This run uses the ASAP7 PDK with modified .lib files. The gates' delay, capacitance and power values were changed, so the results differ from those of the original ASAP7. The other PDK files (.lef, .gds, wire RC) are unchanged.

===== config.mk =====
export PLATFORM = asap7
export DESIGN_NAME = spi_controller
export DESIGN_NICKNAME = d
export VERILOG_FILES = /design/src/rtl/spi_controller.sv
export SDC_FILE = /design/constraint.sdc
export NUM_CORES = 1
export LEC_CHECK = 0
export ABC_AREA = 1
export BUFFER_PORTS_ARGS = -buffer_cell BUFx2_ASAP7_75t_R
export CORE_ASPECT_RATIO = 0.6
export CORE_UTILIZATION = 50
export CORNER = WC
export DETAILED_ROUTE_END_ITERATION = 8
export PLACE_DENSITY = 0.71
export SETUP_SLACK_MARGIN = 40.0
export SLEW_MARGIN = 30
export SYNTH_ARGS = -nofsm -noshare
export SYNTH_HDL_FRONTEND = slang
export SYNTH_SLANG_ARGS = --single-unit
export WC_NLDM_LIB_FILES = /design/modified/asap7sc7p5t_AO_RVT_SS_nldm_211120.lib /design/modified/asap7sc7p5t_INVBUF_RVT_SS_nldm_220122.lib /design/modified/asap7sc7p5t_OA_RVT_SS_nldm_211120.lib /design/modified/asap7sc7p5t_SIMPLE_RVT_SS_nldm_211120.lib /design/modified/asap7sc7p5t_SEQ_RVT_SS_nldm_220123.lib

===== constraint.sdc =====
# times in ps, capacitances in fF
create_clock -name clk -period 490 [get_ports clk]
set_input_delay 98 -clock clk [delete_from_list [all_inputs] [get_ports clk]]
set_output_delay 98 -clock clk [all_outputs]
set_load 0.5 [all_outputs]

===== src/rtl/spi_controller.sv =====
// SPI mode-0 initiator: one framed, full-duplex, MSB-first transfer of WIDTH bits per start.
// cs is active-high around the frame, with CLK_DIV cycles of setup and hold around the sclk burst.
module spi_controller #(
    parameter int unsigned WIDTH   = 8,
    parameter int unsigned CLK_DIV = 2
) (
    input  logic             clk,
    input  logic             reset,
    input  logic             start,
    input  logic [WIDTH-1:0] tx_data,
    output logic             busy,
    output logic             done,
    output logic [WIDTH-1:0] rx_data,
    output logic             cs,
    output logic             sclk,
    output logic             sdo,
    input  logic             sdi
);

    localparam int unsigned DIV_W  = $clog2(CLK_DIV) + 1;
    localparam int unsigned EDGE_W = $clog2(2 * WIDTH) + 1;
    localparam logic [DIV_W-1:0]  DIV_LAST  = DIV_W'(CLK_DIV - 1);
    localparam logic [EDGE_W-1:0] EDGE_LAST = EDGE_W'(2 * WIDTH - 1);

    typedef enum logic [2:0] {
        IDLE,
        SETUP,
        XFER,
        HOLD,
        DONE
    } state_t;

    state_t             state, state_d;
    logic [DIV_W-1:0]   div_cnt, div_cnt_d;
    logic [EDGE_W-1:0]  edge_cnt, edge_cnt_d;
    logic [WIDTH-1:0]   tx_shift, tx_shift_d;
    logic [WIDTH-1:0]   rx_shift, rx_shift_d;
    logic [WIDTH-1:0]   rx_data_d;
    logic [WIDTH-1:0]   tx_next;
    logic               cs_d, sclk_d, sdo_d, done_d, busy_d;
    logic               div_last;

    // State and all outputs registered; reset is synchronous and overrides any transfer
    always_ff @(posedge clk) begin
        if (!reset) begin
            state    <= IDLE;
            div_cnt  <= '0;
            edge_cnt <= '0;
            tx_shift <= '0;
            rx_shift <= '0;
            rx_data  <= '0;
            cs       <= 1'b0;
            sclk     <= 1'b0;
            sdo      <= 1'b0;
            done     <= 1'b0;
            busy     <= 1'b0;
        end else begin
            state    <= state_d;
            div_cnt  <= div_cnt_d;
            edge_cnt <= edge_cnt_d;
            tx_shift <= tx_shift_d;
            rx_shift <= rx_shift_d;
            rx_data  <= rx_data_d;
            cs       <= cs_d;
            sclk     <= sclk_d;
            sdo      <= sdo_d;
            done     <= done_d;
            busy     <= busy_d;
        end
    end

    assign div_last = (div_cnt == DIV_LAST);
    assign tx_next  = tx_shift << 1;

    // Next-state and next-output logic
    always_comb begin
        state_d    = state;
        div_cnt_d  = div_cnt;
        edge_cnt_d = edge_cnt;
        tx_shift_d = tx_shift;
        rx_shift_d = rx_shift;
        rx_data_d  = rx_data;
        cs_d       = cs;
        sclk_d     = sclk;
        sdo_d      = sdo;
        done_d     = 1'b0;

        unique case (state)
            IDLE: begin
                cs_d   = 1'b0;
                sclk_d = 1'b0;
                if (start) begin
                    tx_shift_d = tx_data;
                    sdo_d      = tx_data[WIDTH-1];
                    cs_d       = 1'b1;
                    div_cnt_d  = '0;
                    edge_cnt_d = '0;
                    state_d    = SETUP;
                end
            end
            SETUP: begin
                if (div_last) begin
                    div_cnt_d = '0;
                    state_d   = XFER;
                end else begin
                    div_cnt_d = div_cnt + DIV_W'(1);
                end
            end
            XFER: begin
                if (div_last) begin
                    div_cnt_d  = '0;
                    sclk_d     = ~sclk;
                    edge_cnt_d = edge_cnt + EDGE_W'(1);
                    if (!sclk) begin
                        rx_shift_d = WIDTH'({rx_shift, sdi});
                    end else if (edge_cnt == EDGE_LAST) begin
                        // Last falling edge: sdo holds, no new bit launched
                        edge_cnt_d = '0;
                        state_d    = HOLD;
                    end else begin
                        tx_shift_d = tx_next;
                        sdo_d      = tx_next[WIDTH-1];
                    end
                end else begin
                    div_cnt_d = div_cnt + DIV_W'(1);
                end
            end
            HOLD: begin
                if (div_last) begin
                    div_cnt_d = '0;
                    cs_d      = 1'b0;
                    done_d    = 1'b1;
                    rx_data_d = rx_shift;
                    state_d   = DONE;
                end else begin
                    div_cnt_d = div_cnt + DIV_W'(1);
                end
            end
            DONE: begin
                state_d = IDLE;
            end
            default: begin
                state_d = IDLE;
            end
        endcase

        busy_d = (state_d != IDLE);
    end

endmodule


===== asap7_excerpts/config.mk =====
# From asap7/config.mk (excerpt)
# A value set with ?= is a default, which the design's own settings replace.
export DONT_USE_CELLS          = *x1p*_ASAP7* *xp*_ASAP7*
export DONT_USE_CELLS          += SDF* ICG*
export PLACE_DENSITY ?= 0.60
export MIN_ROUTING_LAYER       ?= M2
export MIN_CLK_ROUTING_LAYER   ?= M4
export MAX_ROUTING_LAYER       ?= M7

===== asap7_excerpts/tech.lef =====
# From asap7/lef/asap7_tech_1x_201209.lef (excerpt)
LAYER M1
  TYPE ROUTING ;
  DIRECTION VERTICAL ;
  PITCH 0.036 ;
  WIDTH 0.018 ;
END M1
LAYER M2
  TYPE ROUTING ;
  DIRECTION HORIZONTAL ;
  WIDTH 0.018 ;
  PITCH 0.045 0.036 ;
END M2
LAYER M3
  TYPE ROUTING ;
  DIRECTION VERTICAL ;
  PITCH 0.036 ;
  WIDTH 0.018 ;
END M3
LAYER M4
  TYPE ROUTING ;
  DIRECTION HORIZONTAL ;
  PITCH 0.048 ;
  WIDTH 0.024 ;
END M4
LAYER M5
  TYPE ROUTING ;
  DIRECTION VERTICAL ;
  PITCH 0.048 ;
  WIDTH 0.024 ;
END M5
LAYER M6
  TYPE ROUTING ;
  DIRECTION HORIZONTAL ;
  PITCH 0.064 ;
  WIDTH 0.032 ;
END M6
LAYER M7
  TYPE ROUTING ;
  DIRECTION VERTICAL ;
  PITCH 0.064 ;
  WIDTH 0.032 ;
  TYPE ROUTING ;
  DIRECTION VERTICAL ;
END M7
# From asap7/lef/asap7sc7p5t_28_R_1x_220121a.lef (excerpt)
SITE asap7sc7p5t
  CLASS CORE ;
  SIZE 0.054 BY 0.270 ;
END asap7sc7p5t

===== asap7_excerpts/setRC.tcl =====
# From asap7/setRC.tcl (excerpt)
# kohm/um and fF/um, for estimates until the routed wires are extracted.
set_layer_rc -layer M2 -resistance 4.62311E-02 -capacitance 1.84542E-01
set_layer_rc -layer M3 -resistance 3.63251E-02 -capacitance 1.53955E-01
set_layer_rc -layer M4 -resistance 2.03083E-02 -capacitance 1.89434E-01
set_layer_rc -layer M5 -resistance 1.93005E-02 -capacitance 1.71593E-01
set_layer_rc -layer M6 -resistance 1.18619E-02 -capacitance 1.76146E-01
set_layer_rc -layer M7 -resistance 1.25311E-02 -capacitance 1.47030E-01
set_wire_rc -signal -resistance 3.23151E-02 -capacitance 1.73323E-01
set_wire_rc -clock -resistance 5.13971E-02 -capacitance 1.44549E-01

===== asap7_excerpts/modified/cells.lib =====
/* Modified .lib (not the original ASAP7 values) */
/* Excerpt of the modified library that the flow read. It holds, for a selection of cell families,
   the type with the most instances after synthesis of run 1. It also covers part of the worst setup
   path after layout of run 1. Delay tables are given for some arcs of that path, cut to the rows
   and columns near its slews and loads. Further tables are examples, with their first few index
   points only. Units and nominal conditions, the same in each file, are given once. Everything else
   is left out. */
/* /design/modified/asap7sc7p5t_AO_RVT_SS_nldm_211120.lib (modified) */
library (asap7sc7p5t_AO_RVT_SS_nldm_211120) {
  delay_model : table_lookup;
  capacitive_load_unit (1,ff);
  leakage_power_unit : "1pW";
  time_unit : "1ps";
  voltage_unit : "1V";
  nom_voltage : 0.63;
  lu_table_template (delay_template_7x7_x1) {
    variable_1 : input_net_transition;
    variable_2 : total_output_net_capacitance;
  }
  cell (AOI21x1_ASAP7_75t_R) {
    area : 0.11664;
    leakage_power () {
      value : 1826.86;
    }
    pin (Y) {
      direction : output;
      function : "(!A1 * !B) + (!A2 * !B)";
      timing () {
        related_pin : "A1";
        timing_sense : negative_unate;
        timing_type : combinational;
        cell_rise (delay_template_7x7_x1) {
          index_1 ("5, 10");
          index_2 ("0.36, 0.72");
          values ( \
            "19.2712, 23.2043", \
            "21.1734, 25.1352" \
          );
        }
      }
    }
    pin (A1) {
      direction : input;
      capacitance : 0.833855;
      rise_capacitance : 0.826856;
      fall_capacitance : 0.833855;
    }
    pin (A2) {
      direction : input;
      capacitance : 0.717135;
      rise_capacitance : 0.717135;
      fall_capacitance : 0.715313;
    }
    pin (B) {
      direction : input;
      capacitance : 0.863743;
      rise_capacitance : 0.863743;
      fall_capacitance : 0.862034;
    }
  }
}
/* /design/modified/asap7sc7p5t_INVBUF_RVT_SS_nldm_220122.lib (modified) */
library (asap7sc7p5t_INVBUF_RVT_SS_nldm_211120) {
  lu_table_template (delay_template_7x7_x1) {
    variable_1 : input_net_transition;
    variable_2 : total_output_net_capacitance;
  }
  power_lut_template (power_template_7x7_x1) {
    variable_1 : input_transition_time;
    variable_2 : total_output_net_capacitance;
  }
  cell (BUFx2_ASAP7_75t_R) {
    area : 0.0729;
    leakage_power () {
      value : 2564.82;
    }
    pin (Y) {
      direction : output;
      function : "A";
      timing () {
        related_pin : "A";
        timing_sense : positive_unate;
        timing_type : combinational;
        cell_rise (delay_template_7x7_x1) {
          index_1 ("5, 10, 20");
          index_2 ("1.44, 2.88, 5.76");
          values ( \
            "20.9901, 25.5461, 33.8542", \
            "22.6216, 27.198, 35.4206", \
            "25.7114, 30.2465, 38.5623" \
          );
        }
      }
    }
    pin (A) {
      direction : input;
      capacitance : 0.481175;
      rise_capacitance : 0.481175;
      fall_capacitance : 0.481056;
    }
  }
  cell (INVx1_ASAP7_75t_R) {
    area : 0.04374;
    leakage_power () {
      value : 933.449;
    }
    pin (Y) {
      direction : output;
      function : "!A";
      internal_power () {
        related_pin : "A";
        rise_power (power_template_7x7_x1) {
          index_1 ("5, 10");
          index_2 ("0.72, 1.44");
          values ( \
            "0.0632797, 0.0642566", \
            "0.0614708, 0.0628632" \
          );
        }
      }
    }
    pin (A) {
      direction : input;
      capacitance : 0.491951;
      rise_capacitance : 0.491951;
      fall_capacitance : 0.491395;
    }
  }
  cell (INVx8_ASAP7_75t_R) {
    area : 0.1458;
    pin (Y) {
      direction : output;
      function : "!A";
      timing () {
        related_pin : "A";
        timing_sense : negative_unate;
        timing_type : combinational;
        cell_rise (delay_template_7x7_x1) {
          index_1 ("20, 40, 80");
          index_2 ("5.76, 11.52, 23.04");
          values ( \
            "21.0989, 28.2557, 41.7185", \
            "27.8043, 37.6578, 52.4465", \
            "36.584, 50.3421, 70.7957" \
          );
        }
      }
    }
    pin (A) {
      direction : input;
      capacitance : 3.63281;
      rise_capacitance : 3.6327;
      fall_capacitance : 3.63281;
    }
  }
}
/* /design/modified/asap7sc7p5t_OA_RVT_SS_nldm_211120.lib (modified) */
library (asap7sc7p5t_OA_RVT_SS_nldm_211120) {
  lu_table_template (delay_template_7x7_x1) {
    variable_1 : input_net_transition;
    variable_2 : total_output_net_capacitance;
  }
  cell (OAI21x1_ASAP7_75t_R) {
    area : 0.11664;
    leakage_power () {
      value : 1699.2;
    }
    pin (Y) {
      direction : output;
      function : "(!A1 * !A2) + (!B)";
      timing () {
        related_pin : "A1";
        timing_sense : negative_unate;
        timing_type : combinational;
        cell_rise (delay_template_7x7_x1) {
          index_1 ("5, 10, 20");
          index_2 ("0.72, 1.44, 2.88");
          values ( \
            "19.7969, 25.9227, 37.9862", \
            "21.645, 27.7417, 39.892", \
            "25.6084, 31.7205, 43.893" \
          );
        }
      }
    }
    pin (A1) {
      direction : input;
      capacitance : 1.18248;
      rise_capacitance : 1.18248;
      fall_capacitance : 1.17125;
    }
    pin (A2) {
      direction : input;
      capacitance : 1.00552;
      rise_capacitance : 1.00552;
      fall_capacitance : 1.00337;
    }
    pin (B) {
      direction : input;
      capacitance : 1.34269;
      rise_capacitance : 1.34164;
      fall_capacitance : 1.34269;
    }
  }
}
/* /design/modified/asap7sc7p5t_SIMPLE_RVT_SS_nldm_211120.lib (modified) */
library (asap7sc7p5t_SIMPLE_RVT_SS_nldm_211120) {
  lu_table_template (delay_template_7x7_x1) {
    variable_1 : input_net_transition;
    variable_2 : total_output_net_capacitance;
  }
  power_lut_template (power_template_7x7_x1) {
    variable_1 : input_transition_time;
    variable_2 : total_output_net_capacitance;
  }
  cell (AND3x1_ASAP7_75t_R) {
    area : 0.08748;
    leakage_power () {
      value : 1824.44;
    }
    pin (Y) {
      direction : output;
      function : "(A * B * C)";
      timing () {
        related_pin : "A";
        timing_sense : positive_unate;
        timing_type : combinational;
        cell_rise (delay_template_7x7_x1) {
          index_1 ("5, 10");
          index_2 ("0.72, 1.44");
          values ( \
            "44.0137, 52.0204", \
            "45.6751, 53.6346" \
          );
        }
      }
    }
    pin (A) {
      direction : input;
      capacitance : 0.554155;
      rise_capacitance : 0.552516;
      fall_capacitance : 0.554155;
    }
    pin (B) {
      direction : input;
      capacitance : 0.516244;
      rise_capacitance : 0.516244;
      fall_capacitance : 0.507004;
    }
    pin (C) {
      direction : input;
      capacitance : 0.515446;
      rise_capacitance : 0.515446;
      fall_capacitance : 0.50442;
    }
  }
  cell (NAND2x1_ASAP7_75t_R) {
    area : 0.08748;
    leakage_power () {
      value : 1764.43;
    }
    pin (Y) {
      direction : output;
      function : "(!A) + (!B)";
    }
    pin (A) {
      direction : input;
      capacitance : 0.758417;
      rise_capacitance : 0.758417;
      fall_capacitance : 0.731784;
    }
    pin (B) {
      direction : input;
      capacitance : 0.758044;
      rise_capacitance : 0.757969;
      fall_capacitance : 0.758044;
    }
  }
  cell (NAND2x2_ASAP7_75t_R) {
    area : 0.1458;
    pin (Y) {
      direction : output;
      function : "(!A) + (!B)";
      timing () {
        related_pin : "A";
        timing_sense : negative_unate;
        timing_type : combinational;
        cell_rise (delay_template_7x7_x1) {
          index_1 ("40, 80, 160");
          index_2 ("2.88, 5.76, 11.52");
          values ( \
            "44.4283, 57.5897, 83.0893", \
            "59.9434, 76.8984, 103.414", \
            "81.5598, 104.607, 140.785" \
          );
        }
      }
    }
    pin (A) {
      direction : input;
      capacitance : 1.4688;
      rise_capacitance : 1.4688;
      fall_capacitance : 1.41887;
    }
    pin (B) {
      direction : input;
      capacitance : 1.56698;
      rise_capacitance : 1.56698;
      fall_capacitance : 1.56508;
    }
  }
  cell (NOR2x1_ASAP7_75t_R) {
    area : 0.08748;
    leakage_power () {
      value : 1298.43;
    }
    pin (Y) {
      direction : output;
      function : "(!A * !B)";
      internal_power () {
        related_pin : "B";
        rise_power (power_template_7x7_x1) {
          index_1 ("5, 10");
          index_2 ("0.72, 1.44");
          values ( \
            "0.119972, 0.121718", \
            "0.116756, 0.11885" \
          );
        }
      }
    }
    pin (A) {
      direction : input;
      capacitance : 0.874391;
      rise_capacitance : 0.849176;
      fall_capacitance : 0.874391;
    }
    pin (B) {
      direction : input;
      capacitance : 0.888758;
      rise_capacitance : 0.888758;
      fall_capacitance : 0.887156;
    }
  }
  cell (NOR2x2_ASAP7_75t_R) {
    area : 0.1458;
    pin (Y) {
      direction : output;
      function : "(!A * !B)";
      timing () {
        related_pin : "A";
        timing_sense : negative_unate;
        timing_type : combinational;
        cell_fall (delay_template_7x7_x1) {
          index_1 ("40, 80, 160");
          index_2 ("1.44, 2.88, 5.76");
          values ( \
            "19.7263, 23.7023, 30.127", \
            "27.1684, 32.5003, 41.2129", \
            "37.7648, 44.9992, 57.3651" \
          );
        }
      }
      timing () {
        related_pin : "B";
        timing_sense : negative_unate;
        timing_type : combinational;
        cell_fall (delay_template_7x7_x1) {
          index_1 ("40, 80, 160");
          index_2 ("5.76, 11.52, 23.04");
          values ( \
            "28.6433, 40.4753, 64.0854", \
            "39.113, 53.3107, 76.9229", \
            "54.0637, 73.6944, 102.853" \
          );
        }
      }
    }
    pin (A) {
      direction : input;
      capacitance : 1.68342;
      rise_capacitance : 1.63544;
      fall_capacitance : 1.68342;
    }
    pin (B) {
      direction : input;
      capacitance : 1.79231;
      rise_capacitance : 1.79231;
      fall_capacitance : 1.78997;
    }
  }
  cell (NOR3x2_ASAP7_75t_R) {
    area : 0.2916;
    pin (Y) {
      direction : output;
      function : "(!A * !B * !C)";
      timing () {
        related_pin : "B";
        timing_sense : negative_unate;
        timing_type : combinational;
        cell_rise (delay_template_7x7_x1) {
          index_1 ("10, 20, 40, 80");
          index_2 ("5.76, 11.52");
          values ( \
            "27.3743, 42.9463", \
            "29.5692, 45.1645", \
            "33.6349, 49.2516", \
            "39.9054, 57.1197" \
          );
        }
      }
    }
    pin (A) {
      direction : input;
      capacitance : 2.3282;
      rise_capacitance : 2.3282;
      fall_capacitance : 2.32096;
    }
    pin (B) {
      direction : input;
      capacitance : 2.26621;
      rise_capacitance : 2.20504;
      fall_capacitance : 2.26621;
    }
    pin (C) {
      direction : input;
      capacitance : 2.0834;
      rise_capacitance : 2.0037;
      fall_capacitance : 2.0834;
    }
  }
  cell (XOR2x2_ASAP7_75t_R) {
    area : 0.16038;
    leakage_power () {
      value : 3456.11;
    }
    pin (Y) {
      direction : output;
      function : "(A * !B) + (!A * B)";
      timing () {
        related_pin : "A";
        timing_sense : positive_unate;
        timing_type : combinational;
        when : "!B";
        cell_rise (delay_template_7x7_x1) {
          index_1 ("5, 10");
          index_2 ("1.44, 2.88, 5.76");
          values ( \
            "36.2842, 42.9908, 54.5461", \
            "37.8841, 44.5763, 56.1235" \
          );
        }
      }
    }
    pin (A) {
      direction : input;
      capacitance : 0.915035;
      rise_capacitance : 0.846188;
      fall_capacitance : 0.915035;
    }
    pin (B) {
      direction : input;
      capacitance : 0.973248;
      rise_capacitance : 0.973248;
      fall_capacitance : 0.964604;
    }
  }
}
/* /design/modified/asap7sc7p5t_SEQ_RVT_SS_nldm_220123.lib (modified) */
library (asap7sc7p5t_SEQ_RVT_SS_nldm_220123) {
  lu_table_template (delay_template_7x7) {
    variable_1 : input_net_transition;
    variable_2 : total_output_net_capacitance;
  }
  power_lut_template (passive_power_template_7x1) {
    variable_1 : input_transition_time;
  }
  cell (DFFHQNx1_ASAP7_75t_R) {
    area : 0.2916;
    leakage_power () {
      value : 4187.16;
    }
    pin (QN) {
      direction : output;
      function : "IQN";
      timing () {
        related_pin : "CLK";
        timing_sense : non_unate;
        timing_type : rising_edge;
        cell_fall (delay_template_7x7) {
          index_1 ("40, 80");
          index_2 ("2.88, 5.76");
          values ( \
            "105.669, 125.296", \
            "116.612, 136.238" \
          );
        }
      }
    }
    pin (CLK) {
      direction : input;
      capacitance : 0.455571;
      rise_capacitance : 0.455498;
      fall_capacitance : 0.455571;
      internal_power () {
        when : "(!D * !QN)";
        fall_power (passive_power_template_7x1) {
          index_1 ("5, 10");
          values ( \
            "0.279807, 0.278503" \
          );
        }
      }
    }
    pin (D) {
      direction : input;
      capacitance : 0.535221;
      rise_capacitance : 0.535221;
      fall_capacitance : 0.52903;
    }
    ff (IQN,IQNN) {
      clocked_on : "CLK";
      next_state : "!D";
    }
  }
}

# results with the modified .lib
Yosys cells after proc, flatten, opt, wreduce, memory -nomap -nowiden
Cells that the tools add are included.
Widths: inputs -> output; s select.
{"block": "totals", "mem_bits_rw": 0, "memories": 0, "romBits": 0, "latchBits": 0, "input_bits": 12, "output_inout_bits": 13, "regBits": 38, "elab_cells": 69}
{"block": "classes", "mux": 31, "reduce_logical": 14, "add_sub_neg": 2, "order_cmp": 0, "bitwise_logic": 1, "mul": 0, "div_mod_pow": 0, "n_shift": 0, "eq_ne": 10}
{"cell": "$mux 7", "count": 4}
{"cell": "$mux 5", "count": 4}
{"cell": "$mux 3", "count": 6}
{"cell": "$pmux 7 s2", "count": 1}
{"cell": "$pmux 3 s4", "count": 1}
{"cell": "$ne 2x2->1 const B", "count": 5}
{"cell": "$pmux 5 s2", "count": 1}
{"cell": "$reduce_and 2->1", "count": 5}
{"cell": "$mux 1", "count": 8}
{"cell": "$eq 3x2->1 const B", "count": 2}
{"cell": "$pmux 1 s2", "count": 3}
{"cell": "$reduce_and 3->1", "count": 2}
{"cell": "$reduce_bool 2->1", "count": 3}
{"cell": "$add 5x1->5 const B", "count": 1}
{"cell": "$eq 5x4->1 const B", "count": 1}
{"cell": "$reduce_and 5->1", "count": 1}
{"cell": "$mux 2", "count": 2}
{"cell": "$pmux 2 s2", "count": 1}
{"cell": "$eq 3x1->1 const B", "count": 1}
{"cell": "$logic_not 3->1", "count": 1}
{"cell": "$reduce_bool 3->1", "count": 1}
{"cell": "$reduce_or 3->1", "count": 1}
{"cell": "$add 2x1->2 const B", "count": 1}
{"cell": "$eq 2x1->1 const B", "count": 1}
{"cell": "$not 1->1", "count": 1}

Logic depth before layout (Yosys ltp)
Gate-level depths: netlist of run 1.
{"block": "depth", "ltp_word": 6, "mapped_depth": 9}

Least setup slack after synthesis of run 1
OpenSTA, ideal clock, no wires.
{"block": "synth_timing", "path_type": "register -> register", "startpoint": "register state[2]", "endpoint": "register sdo", "setup_slack_ps": 113.8, "stages_incl_launch_ff": 8, "n_path_buf": 0, "arrival_time_ps": 345.2, "path_cell_list": "DFFHQNx1 NAND2x2 NOR2x2 INVx8 NOR2x2 NOR3x2 NOR2x1 NOR3x1"}
{"block": "synth_via", "elab_chain_cells": 3}
{"element": "start, declared", "line": "33", "rtl": "state_t state, state_d;"}
{"element": "start signal, assigned", "line": "58", "rtl": "state <= state_d;"}
{"element": "$eq 3x2->1 or $logic_not 3->1 (tied branches)", "line": "88", "rtl": "unique case (state)"}
{"element": "$ne 2x2->1 (no line) or $reduce_bool 2->1 (tied branches)"}
{"element": "$reduce_and 5->1 (no line)"}
{"element": "end signal, assigned", "line": "66", "rtl": "sdo <= sdo_d;"}
{"element": "end, declared", "line": "16", "rtl": "output logic sdo,"}
Parallel ways exist; a longest one is shown, timed or not.
A chain may end at the register's enable or synchronous reset.

Worst setup path after layout of run 1
{"block": "layout_timing", "startpoint": "register state[2]", "endpoint": "register tx_shift[4]"}
{"block": "layout_via", "elab_chain_cells": 3}
{"element": "$eq 3x2->1 or $logic_not 3->1 (tied branches)", "line": "88"}
{"element": "$ne 2x2->1 (no line) or $reduce_bool 2->1 (tied branches)"}
{"element": "$reduce_and 5->1 (no line)"}
{"element": "end signal, assigned", "line": "61", "rtl": "tx_shift <= tx_shift_d;"}
{"element": "end, declared", "line": "36", "rtl": "logic [WIDTH-1:0] tx_shift, tx_shift_d;"}
Parallel ways exist; a longest one is shown, timed or not.

Cells and area after synthesis of run 1, for the excerpt's cell types
{"lib_cell": "NOR2x1", "count": 58, "total_area_um2": 5.074}
{"lib_cell": "INVx1", "count": 45, "total_area_um2": 1.968}
{"lib_cell": "DFFHQNx1", "count": 38, "total_area_um2": 11.081}
{"lib_cell": "NOR2x2", "count": 18, "total_area_um2": 2.624}
{"lib_cell": "OAI21x1", "count": 16, "total_area_um2": 1.866}
{"lib_cell": "AND3x1", "count": 14, "total_area_um2": 1.225}
{"lib_cell": "AOI21x1", "count": 7, "total_area_um2": 0.816}
{"lib_cell": "NAND2x1", "count": 7, "total_area_um2": 0.612}
{"lib_cell": "BUFx2", "count": 7, "total_area_um2": 0.510}
{"lib_cell": "NOR3x2", "count": 2, "total_area_um2": 0.583}
{"lib_cell": "NAND2x2", "count": 2, "total_area_um2": 0.292}
{"lib_cell": "XOR2x2", "count": 1, "total_area_um2": 0.160}
{"lib_cell": "INVx8", "count": 1, "total_area_um2": 0.146}
{"lib_cell": "types not in the excerpt (9)", "count": 48, "total_area_um2": 5.890}
{"lib_cell": "all cells", "count": 264, "total_area_um2": 32.849}

Cell delays on the worst setup path of the routed design of run 1
Extracted parasitics: loads include the wires, and delays are computed at the effective capacitance, not at the whole load.
{"block": "layout_launch", "path_type": "register -> register", "launch_clk_at_ps": 68.1}
{"lib_cell": "DFFHQNx1", "arc": "CLK->QN", "edge_in_out": "rise->fall", "wire_delay_in_ps": 0.0, "in_slew_ps": 51.0, "load_cap_fF": 2.96, "arc_delay_ps": 109.2}
{"lib_cell": "NAND2x2", "arc": "A->Y", "edge_in_out": "fall->rise", "wire_delay_in_ps": 0.2, "in_slew_ps": 57.6, "load_cap_fF": 8.19, "arc_delay_ps": 76.8}
{"lib_cell": "NOR2x2", "arc": "B->Y", "edge_in_out": "rise->fall", "wire_delay_in_ps": 0.5, "in_slew_ps": 103.9, "load_cap_fF": 11.92, "arc_delay_ps": 59.6}
{"lib_cell": "INVx8", "arc": "A->Y", "edge_in_out": "fall->rise", "wire_delay_in_ps": 0.9, "in_slew_ps": 70.0, "load_cap_fF": 9.73, "arc_delay_ps": 42.8}
{"lib_cell": "NOR2x2", "arc": "A->Y", "edge_in_out": "rise->fall", "wire_delay_in_ps": 0.9, "in_slew_ps": 55.1, "load_cap_fF": 2.32, "arc_delay_ps": 25.2}
{"lib_cell": "NOR3x2", "arc": "B->Y", "edge_in_out": "fall->rise", "wire_delay_in_ps": 0.1, "in_slew_ps": 31.3, "load_cap_fF": 8.85, "arc_delay_ps": 39.4}
{"lib_cell": "NOR2x1", "arc": "B->Y", "edge_in_out": "rise->fall", "wire_delay_in_ps": 0.8, "in_slew_ps": 72.6, "load_cap_fF": 1.16, "arc_delay_ps": 25.8}
{"lib_cell": "NOR3x1", "arc": "B->Y", "edge_in_out": "fall->rise", "wire_delay_in_ps": 0.1, "in_slew_ps": 25.1, "load_cap_fF": 0.78, "arc_delay_ps": 18.6}
{"block": "layout_path_end", "arrival_time_ps": 469.0, "required_ps": 534.8, "setup_slack_ps": 65.8}

# results with the modified .lib
==> impl_metrics.json, run 1 <==
{
  "routed_wl_um": 471,
  "route.m3.wl_um": 180,
  "period_minus_slack_ps": 424,
  "drv_cap": 0,
  "htree_levels": 2,
  "nets": 304,
  "arrival_ps": 469,
  "end_kind": "flop",
  "via_count": 1963,
  "netlist_area_um2": 32.8,
  "cts.sinks": 38,
  "path_clk_slew_ps": 51,
  "regArea_um2": 11.1,
  "top_usage_layer": "M2",
  "first_global_vias": 1854,
  "cts_tree": "done",
  "ctsHoldBuffers": 0,
  "wl_m4_um": 31,
  "p_leak_uw": 0.494,
  "max_slew_margin_pct": 58.9,
  "cts_resized": 0,
  "status": "completed",
  "critPathMostFrequentCell": "NOR2x2",
  "cp_max_fo": 9,
  "r2r_start": "state[2]",
  "start_util_pct": 53.1,
  "wirelength_m2_um": 241,
  "preCtsSetupSlack_ps": 73.2,
  "max_freq_ghz": 2.36,
  "core_area_um2": 61.9,
  "diodes": 0,
  "hp-start": "sdi",
  "place_congestion": 0.493,
  "peakVddDrop_mv": 1.79,
  "setup_tns_ps": 0,
  "power_density_nw_per_um2": 3190,
  "syn_to_final_growth_pct": 10.1,
  "synth_nets": 276,
  "period_share_pct": 86.6,
  "crit_start": "state[2]",
  "required_ps": 535,
  "critical_path.max_stage_delay_ps": 109,
  "gr-total-overflow": 0,
  "wire_per_inst_um": 1.40,
  "die_area_um2": 103,
  "ant_nets": 0,
  "io_buffer_count": 24,
  "drtIter0Drc": 30,
  "hold_viol_final": 0,
  "cts_setup_buffers": 0,
  "ys_ff_latch": 38,
  "syn_area_per_cell_um2": 0.124,
  "insertion_delay_ps": 68,
  "synthDistinctLibCells": 22,
  "grtUsagem4_pct": 2.58,
  "finalNonFillerCells": 337,
  "cp_slowest_cell": "DFFHQNx1",
  "layout-drive-gt1-share_pct": 28.3,
  "hold_path_class": "input pin to flop",
  "worstHoldEndpoint": "rx_shift[0]",
  "worst-path-stages": 7,
  "globalRoutem3Util_pct": 9.72,
  "ios": 25,
  "synthCells": 264,
  "cts_max_path_buffers": 2,
  "rsz0062_at_grt": "no",
  "path_buf_inv": 1,
  "cts_root_buf": "BUFx2",
  "final-setup-viol-count": 0,
  "multi_input_area_um2": 18.0,
  "drc_errors": 0,
  "rows": 22,
  "cts-buffers-inserted": 5,
  "skew_ps": 7.83,
  "worstSetupPathType": "flop to flop",
  "die_y_um": 8.28,
  "hold-path-cell-count": 3,
  "grt_start_max_net_pins": 20,
  "use_m2_pct": 16.4,
  "slew_violations": 0,
  "path_cells": "NAND2x2 > NOR2x2 > INVx8 > NOR2x2 > NOR3x2 > NOR2x1 > NOR3x1",
  "drt_pass1_iterations": 2,
  "timing.hold.ws_ps": 68.0,
  "worstRegToRegCells": 7,
  "nFillCells": 348,
  "grt_pass1_wl_um": 816,
  "rrSetupSlack_ps": 66,
  "dp_hpwl_um": 366,
  "final_util_pct": 58.4,
  "grt_usage_pct": 6.22,
  "place_inst": 329,
  "die_w_um": 12.5,
  "yosys_warnings": 1,
  "vias_per_cell": 5.82,
  "cp_top_family": "simple AND/OR/NAND/NOR gates",
  "timing.final.ws_setup_ps": 65.8,
  "tightest_slew_ps": 132,
  "critPathLaunchType": "flop",
  "ys_seq_area_share_pct": 33.7,
  "r2r-end": "tx_shift[4]"
}
## through the flow
stage,total power [µW],cell area [µm²]
2_1_floorplan,76.4,32.8
3_3_place_gp,80.3,35.5
3_5_place_dp,80.5,35.5
4_1_cts,117,36.2
5_1_grt,120,36.2
6_report,115,36.2
## cell usage after synthesis, drive strengths merged
master / number / area share [%]
NOR2: 76 / 23
AND2: 4 / 1.1
BUF: 11 / 3.3
AND3: 14 / 3.7
NAND2: 9 / 2.8
OA21: 5 / 1.6
INV: 55 / 8.2
DFFHQN: 38 / 34
NOR3: 24 / 13
XOR2: 1 / 0.49
AOI21: 7 / 2.5
OAI21: 16 / 5.7
AO21: 4 / 1.1
## where the power goes
part,switching (µW),internal (µW)
clock network,25.1,11.8
logic,19.5,8.98
registers,2.28,47.1
## sequential cells by signal, summed over array words and instances, names as in the netlist
name      count
div_cnt       2
sclk          1
sdo           1
busy          1
tx_shift      7
rx_shift      8
done          1
rx_data       8
cs            1
state         3
edge_cnt      5
## worst max-delay path by stage
| stage | end |
|---|---|
| finish | tx_shift[4] |
| CTS | tx_shift[0] |
| global route | sdo |
| floorplan | sdo |
| global placement | tx_shift[6] |
| detailed placement | tx_shift[2] |
## routing by layer
metal	part of all wire, %	vias up
M6	0	0
M2	51	1021
M3	38	71
M7	0	-
M4	6.6	22
M1	-	849
M5	3.6	0
## worst register-to-register path, delay by kind of cell, from the launching register on
family	cells	stage delay (ps)
flops	1	109
buf+inv	1	44
simple gates	6	248
## placed cells by master (no fill, tap or decap)
master	Yosys	final
NOR3x2	2	2
AOI21x1	7	7
BUFx4f	0	1
OA21x2	5	5
NOR3x1	22	22
BUFx3	2	8
INVx3	0	1
AND3x1	14	14
XOR2x2	1	1
NOR2x2	18	18
AO21x1	4	4
INVx8	1	1
INVx5	1	2
INVx1	45	44
DFFHQNx1	38	38
INVx2	8	9
BUFx2	7	29
NOR2x1	58	58
OAI21x1	16	16
AND2x2	4	4
NAND2x1	7	7
NAND2x2	2	2
## layout make-up
| cell class | instances | area share (%) |
|---|---|---|
| clock buffer | 6 | 1.33 |
| clock inverter | 2 | 0.484 |
| inverter | 55 | 7.46 |
| multi-input combinational | 160 | 49.8 |
| sequential | 38 | 30.6 |
| tap | 44 | 3.55 |
| timing repair buffer | 32 | 6.77 |
## kinds of logic (layout without fill, tap and decap cells)
group                  after synthesis  in the layout  share of synthesized area, %
XOR/XNOR                             1              1                         0.488
AO/OA/AOI/OAI                       32             32                          10.8
buffers and inverters               66             95                          11.5
flip-flops                          38             38                          33.7
AND/OR/NAND/NOR                    127            127                          43.5
Power figures use the tool's default switching activity.
==> run 2, diff against run 1 <==
Settings changed: ABC_AREA 1 to default, CORE_UTILIZATION 50 to 62, PLACE_DENSITY 0.71 to 0.86.
Clock period 490 ps to 510 ps, I/O delays scaled along.
# results with the modified .lib
==> run 2 against run 1 <==
Power shrank 17%. Synthesized cell count shrank 23%. Sequential share of layout area grew 8.0 points. Area after synthesis shrank 22%. Final area shrank 21%. Sequential cell count is the same. Via count shrank 6.6%. Clock skew shrank 0.58 ps. Core utilization grew 13 points. Largest cell class unchanged. Count of clock-buffer cells in the layout shrank 1.
==> impl_metrics.json, run 2 <==
{
  "max_slew_margin_pct": 53.9,
  "final_common_cell": "DFFHQNx1",
  "grt_start_max_net_pins": 37,
  "design_area_um2": 28.7,
  "place_inst": 256,
  "diodes": 0,
  "worstSetupPathType": "flop to flop",
  "wire_per_inst_um": 1.65,
  "swShare_pct": 35.9,
  "final-setup-viol-count": 0,
  "end_kind": "flop",
  "tightest_slew_ps": 148,
  "path_clk_slew_ps": 51,
  "synth_nets": 216,
  "syn_to_final_growth_pct": 11.4,
  "use_m2_pct": 17.8,
  "power_density_nw_per_um2": 3340,
  "die_area_um2": 72.2,
  "cts.sinks": 38,
  "rsz0062_at_grt": "no",
  "arrival_ps": 521,
  "slew_violations": 0,
  "ys_ff_latch": 38,
  "drt_pass1_iterations": 4,
  "combPwrFrac_pct": 15.4,
  "rows": 18,
  "synth-main-ff-cell": "DFFHQNx1",
  "via_count": 1833,
  "drtIter0Drc": 73,
  "layout_common_cells": "DFFHQNx1, BUFx2, INVx1, OA211x2, NAND2x1",
  "yosys_warnings": 1,
  "cp_slowest_cell": "DFFHQNx1",
  "insertion_delay_ps": 69,
  "vias_per_cell": 6.87,
  "timing.hold.ws_ps": 87.2,
  "first_global_vias": 1709,
  "layout-drive-gt1-share_pct": 36.4,
  "period_minus_slack_ps": 457,
  "synth_area_leaders": "DFFHQNx1, OA211x2, NAND2x1",
  "drv_cap": 0,
  "cp_top_family": "compound AO/OA/AOI/OAI gates",
  "globalRoutem3Util_pct": 14.9,
  "synth_top_area_share_pct": 43.0,
  "die_w_um": 10.3,
  "hold_viol_final": 0,
  "cts_max_path_buffers": 2,
  "synthCells": 204,
  "cts_setup_buffers": 0,
  "top_usage_layer": "M2",
  "io_buffer_count": 24,
  "status": "completed",
  "async_flop_share_pct": 0,
  "nets": 242,
  "place_area_um2": 27.8,
  "gr-total-overflow": 0,
  "grtUsagem4_pct": 3.18,
  "ys_seq_area_share_pct": 43.0,
  "p_leak_uw": 0.465,
  "clockPowerShare_pct": 35.7,
  "place_congestion": 0.491,
  "ctsHoldBuffers": 0,
  "grt_pass1_wl_um": 752,
  "critical_path.max_stage_delay_ps": 106,
  "total_power_uw": 95.7,
  "setup_tns_ps": 0,
  "cts-buffers-inserted": 5,
  "cp_max_fo": 14,
  "reg_top3": "rx_data: 8 flops, rx_shift: 8 flops, tx_shift: 7 flops",
  "synthDistinctLibCells": 24,
  "routed_wl_um": 441,
  "drc_errors": 0,
  "p_sw_uw": 34.4,
  "core_area_um2": 40.2,
  "grt_usage_pct": 7.88,
  "max_freq_ghz": 2.19,
  "ys_top_cells_by_count": "DFFHQNx1, INVx1, OA211x2",
  "dp_hpwl_um": 319,
  "hold_path_class": "input pin to flop",
  "peakVddDrop_mv": 1.19,
  "syn_area_per_cell_um2": 0.126,
  "finalNonFillerCells": 267,
  "cts_root_buf": "BUFx2",
  "die_y_um": 6.99,
  "ant_nets": 0,
  "period_share_pct": 89.7,
  "nFillCells": 209,
  "start_util_pct": 64.2,
  "synth.most_common_cell": "DFFHQNx1",
  "skew_ps": 7.25,
  "netlist_area_um2": 25.8,
  "path_cells": "OR4x1 > OAI21x1 > AO221x1 > BUFx3 > NAND2x1 > OA211x2",
  "pwr-share-seq_pct": 48.8,
  "cts_tree": "done",
  "required_ps": 574,
  "p_int_uw": 60.9,
  "ios": 25,
  "critPathLaunchType": "flop",
  "path_buf_inv": 1,
  "cts_resized": 0,
  "htree_levels": 2,
  "synth_area_leader_cell": "DFFHQNx1"
}
## run 2: cell count changes after synthesis, moves of 12 or more
cell     previous run  this run
NOR2x1             58        14
AO21x1              4        18
NOR3x1             22         0
NOR2x2             18         0
INVx1              45        28
NAND2x1             7        22
OAI21x1            16         4
OA211x2             0        26
## run 2: path summary, 6_finish.rpt
path,start,endpoint,slack (ps),cells after the start
setup reg to reg,edge_cnt[2],tx_shift[5],53,6
hold reg to reg,state[2],state[1],127,2
hold / removal,sdi,rx_shift[0],87,2
setup / recovery,edge_cnt[2],tx_shift[5],53,6
## run 2: kinds of logic (layout without fill, tap and decap cells)
family	after synthesis	after routing	share of synthesized area [%]
compound gates	61	61	25.2
buf+inv	46	73	11.2
flops	38	38	43.0
simple gates	59	59	20.5
## run 2: through the flow
stage          util (%)  setup WS (ps)
6_report           71.5           52.7
5_1_grt            71.5           40.1
4_1_cts            70.8           42.0
3_5_place_dp       69.2           51.7
3_3_place_gp       69.2           61.8
2_1_floorplan         -           55.6
## run 2: worst register-to-register path, stage delays in order, from the launching register on
cell and delay, ps:
DFFHQNx1 106, OR4x1 100, OAI21x1 29, AO221x1 74, BUFx3 46, NAND2x1 25
OA211x2 74
## run 2: power by group through the flow
stage	clock network (µW)	logic [µW]	registers (µW)
2_1_floorplan	0	13.1	48.3
3_3_place_gp	0	14.3	48.5
3_5_place_dp	0	14.7	48.6
4_1_cts	34.4	14.7	46.7
5_1_grt	36.5	15.6	46.9
6_report	34.2	14.8	46.7
## run 2: metal layers
layer  wire length [µm]  vias to the layer above
M2                  174                      970
M1                    -                      735
M3                  206                      110
M7                    0                        -
M6                    0                        0
M4                   49                       18
M5                   11                        0
## run 2: cell type report
| type | count | area, µm² | area share (%) |
|---|---|---|---|
| Multi-Input combinational cell | 120 | 11.8 | 41.1 |
| Sequential cell | 38 | 11.1 | 38.6 |
| Timing Repair Buffer | 35 | 2.77 | 9.65 |
| Inverter | 30 | 1.34 | 4.67 |
| Tap cell | 36 | 1.05 | 3.66 |
| Clock buffer | 5 | 0.365 | 1.27 |
| Clock inverter | 3 | 0.292 | 1.02 |
==> run 3, diff against run 2 <==
Settings changed: BUFFER_PORTS_ARGS -buffer_cell BUFx2_ASAP7_75t_R to -buffer_cell BUFx4_ASAP7_75t_R.
# results with the modified .lib
==> run 3 against run 2 <==
Final cell count unchanged. Core utilization increased by 1.6 points. Global-route usage decreased by 0.20 points. Worst setup slack got worse by 0.068 ps. Sequential share of layout area decreased by 0.84 points. Largest cell class unchanged.
==> impl_metrics.json, run 3 (same netlist as run 2, synthesis figures left out) <==
{
  "place_congestion": 0.487,
  "cts_resized": 0,
  "end_kind": "flop",
  "final-setup-viol-count": 0,
  "hold_viol_final": 0,
  "drt_pass1_iterations": 4,
  "first_global_vias": 1710,
  "critPathLaunchType": "flop",
  "cts-buffers-inserted": 5,
  "timing.hold.ws_ps": 93.1,
  "layout_common_cells": "DFFHQNx1, INVx1, OA211x2, BUFx4, NAND2x1",
  "max_slew_margin_pct": 52.4,
  "reg_top3": "rx_data: 8 flops, rx_shift: 8 flops, tx_shift: 7 flops",
  "die_w_um": 10.3,
  "tightest_slew_ps": 152,
  "syn_to_final_growth_pct": 13.9,
  "drc_errors": 0,
  "dp_hpwl_um": 315,
  "cts_tree": "done",
  "rows": 18,
  "worstSetupPathType": "flop to flop",
  "via_count": 1869,
  "start_util_pct": 64.2,
  "slew_violations": 0,
  "required_ps": 578,
  "cts_root_buf": "BUFx2",
  "nets": 242,
  "power_density_nw_per_um2": 3310,
  "path_clk_slew_ps": 54,
  "die_y_um": 6.99,
  "io_buffer_count": 24,
  "cts_max_path_buffers": 2,
  "die_area_um2": 72.2,
  "p_leak_uw": 0.503,
  "vias_per_cell": 7.00,
  "layout-drive-gt1-share_pct": 36.4,
  "grt_usage_pct": 7.69,
  "ios": 25,
  "drtIter0Drc": 62,
  "cp_max_fo": 14,
  "htree_levels": 2,
  "max_freq_ghz": 2.19,
  "rsz0062_at_grt": "no",
  "grt_start_max_net_pins": 37,
  "setup_tns_ps": 0,
  "period_minus_slack_ps": 457,
  "status": "completed",
  "hold_path_class": "input pin to flop",
  "grt_pass1_wl_um": 739,
  "gr-total-overflow": 0,
  "cts.sinks": 38,
  "period_share_pct": 89.7,
  "routed_wl_um": 445,
  "final_common_cell": "DFFHQNx1",
  "insertion_delay_ps": 69,
  "wire_per_inst_um": 1.67,
  "diodes": 0,
  "final_util_pct": 73.1,
  "core_area_um2": 40.2,
  "skew_ps": 7.90,
  "arrival_ps": 525,
  "peakVddDrop_mv": 1.43,
  "ant_nets": 0,
  "drv_cap": 0
}
## run 3: worst paths after layout
| kind | start | end | slack, ps | depth (start not counted) |
|---|---|---|---|---|
| max reg2reg | edge_cnt[2] | sdo | 53 | 6 |
| min reg2reg | state[2] | state[1] | 125 | 2 |
| max | edge_cnt[2] | sdo | 53 | 6 |
| min | start | edge_cnt[1] | 93 | 3 |
## run 3: per-stage QoR
stage	total power, µW	worst slack (ps)	cells	area (µm²)
2_1_floorplan	61.4	55.6	204	25.8
3_3_place_gp	63.8	60.2	256	28.4
6_report	97.0	52.7	267	29.3
3_5_place_dp	64.2	50.3	256	28.4
4_1_cts	97.1	41.7	264	29.1
5_1_grt	100	40.1	267	29.3
## run 3: area by class of cell
class | instances | area (µm²)
Multi-Input combinational cell | 120 | 11.8
Sequential cell | 38 | 11.1
Fill cell | 201 | 10.8
Timing Repair Buffer | 35 | 3.41
Inverter | 30 | 1.34
Tap cell | 36 | 1.05
Clock buffer | 5 | 0.365
Clock inverter | 3 | 0.292
## run 3: where the power goes
group	internal (µW)	switching (µW)	leakage, µW	total [µW]
Sequential	44.9	1.66	0.131	46.7
Clock	9.56	24.9	0.0129	34.5
Combinational	7.43	8.06	0.359	15.8
## run 3: worst max-delay path: stages, from the launching register on
cell,delay [ps]
DFFHQNx1,105
OR4x1,99
OAI21x1,30
AO221x1,75
BUFx3,46
NAND2x1,26
OA211x2,75
## run 3: what timing repair did
action                     4_1_cts  5_1_grt
setup buffers                    0        3
hold buffers                     0        0
setup endpoints to repair        0        9
## run 3: metal layers
layer / vias up / routed length [µm] / global-route usage (%)
M1: 735 / - / -
M3: 128 / 211 / 14.9
M6: 0 / 0 / 0
M5: 0 / 10 / 2.04
M7: - / 0 / 0
M2: 988 / 177 / 17.7
M4: 18 / 45 / 2.80
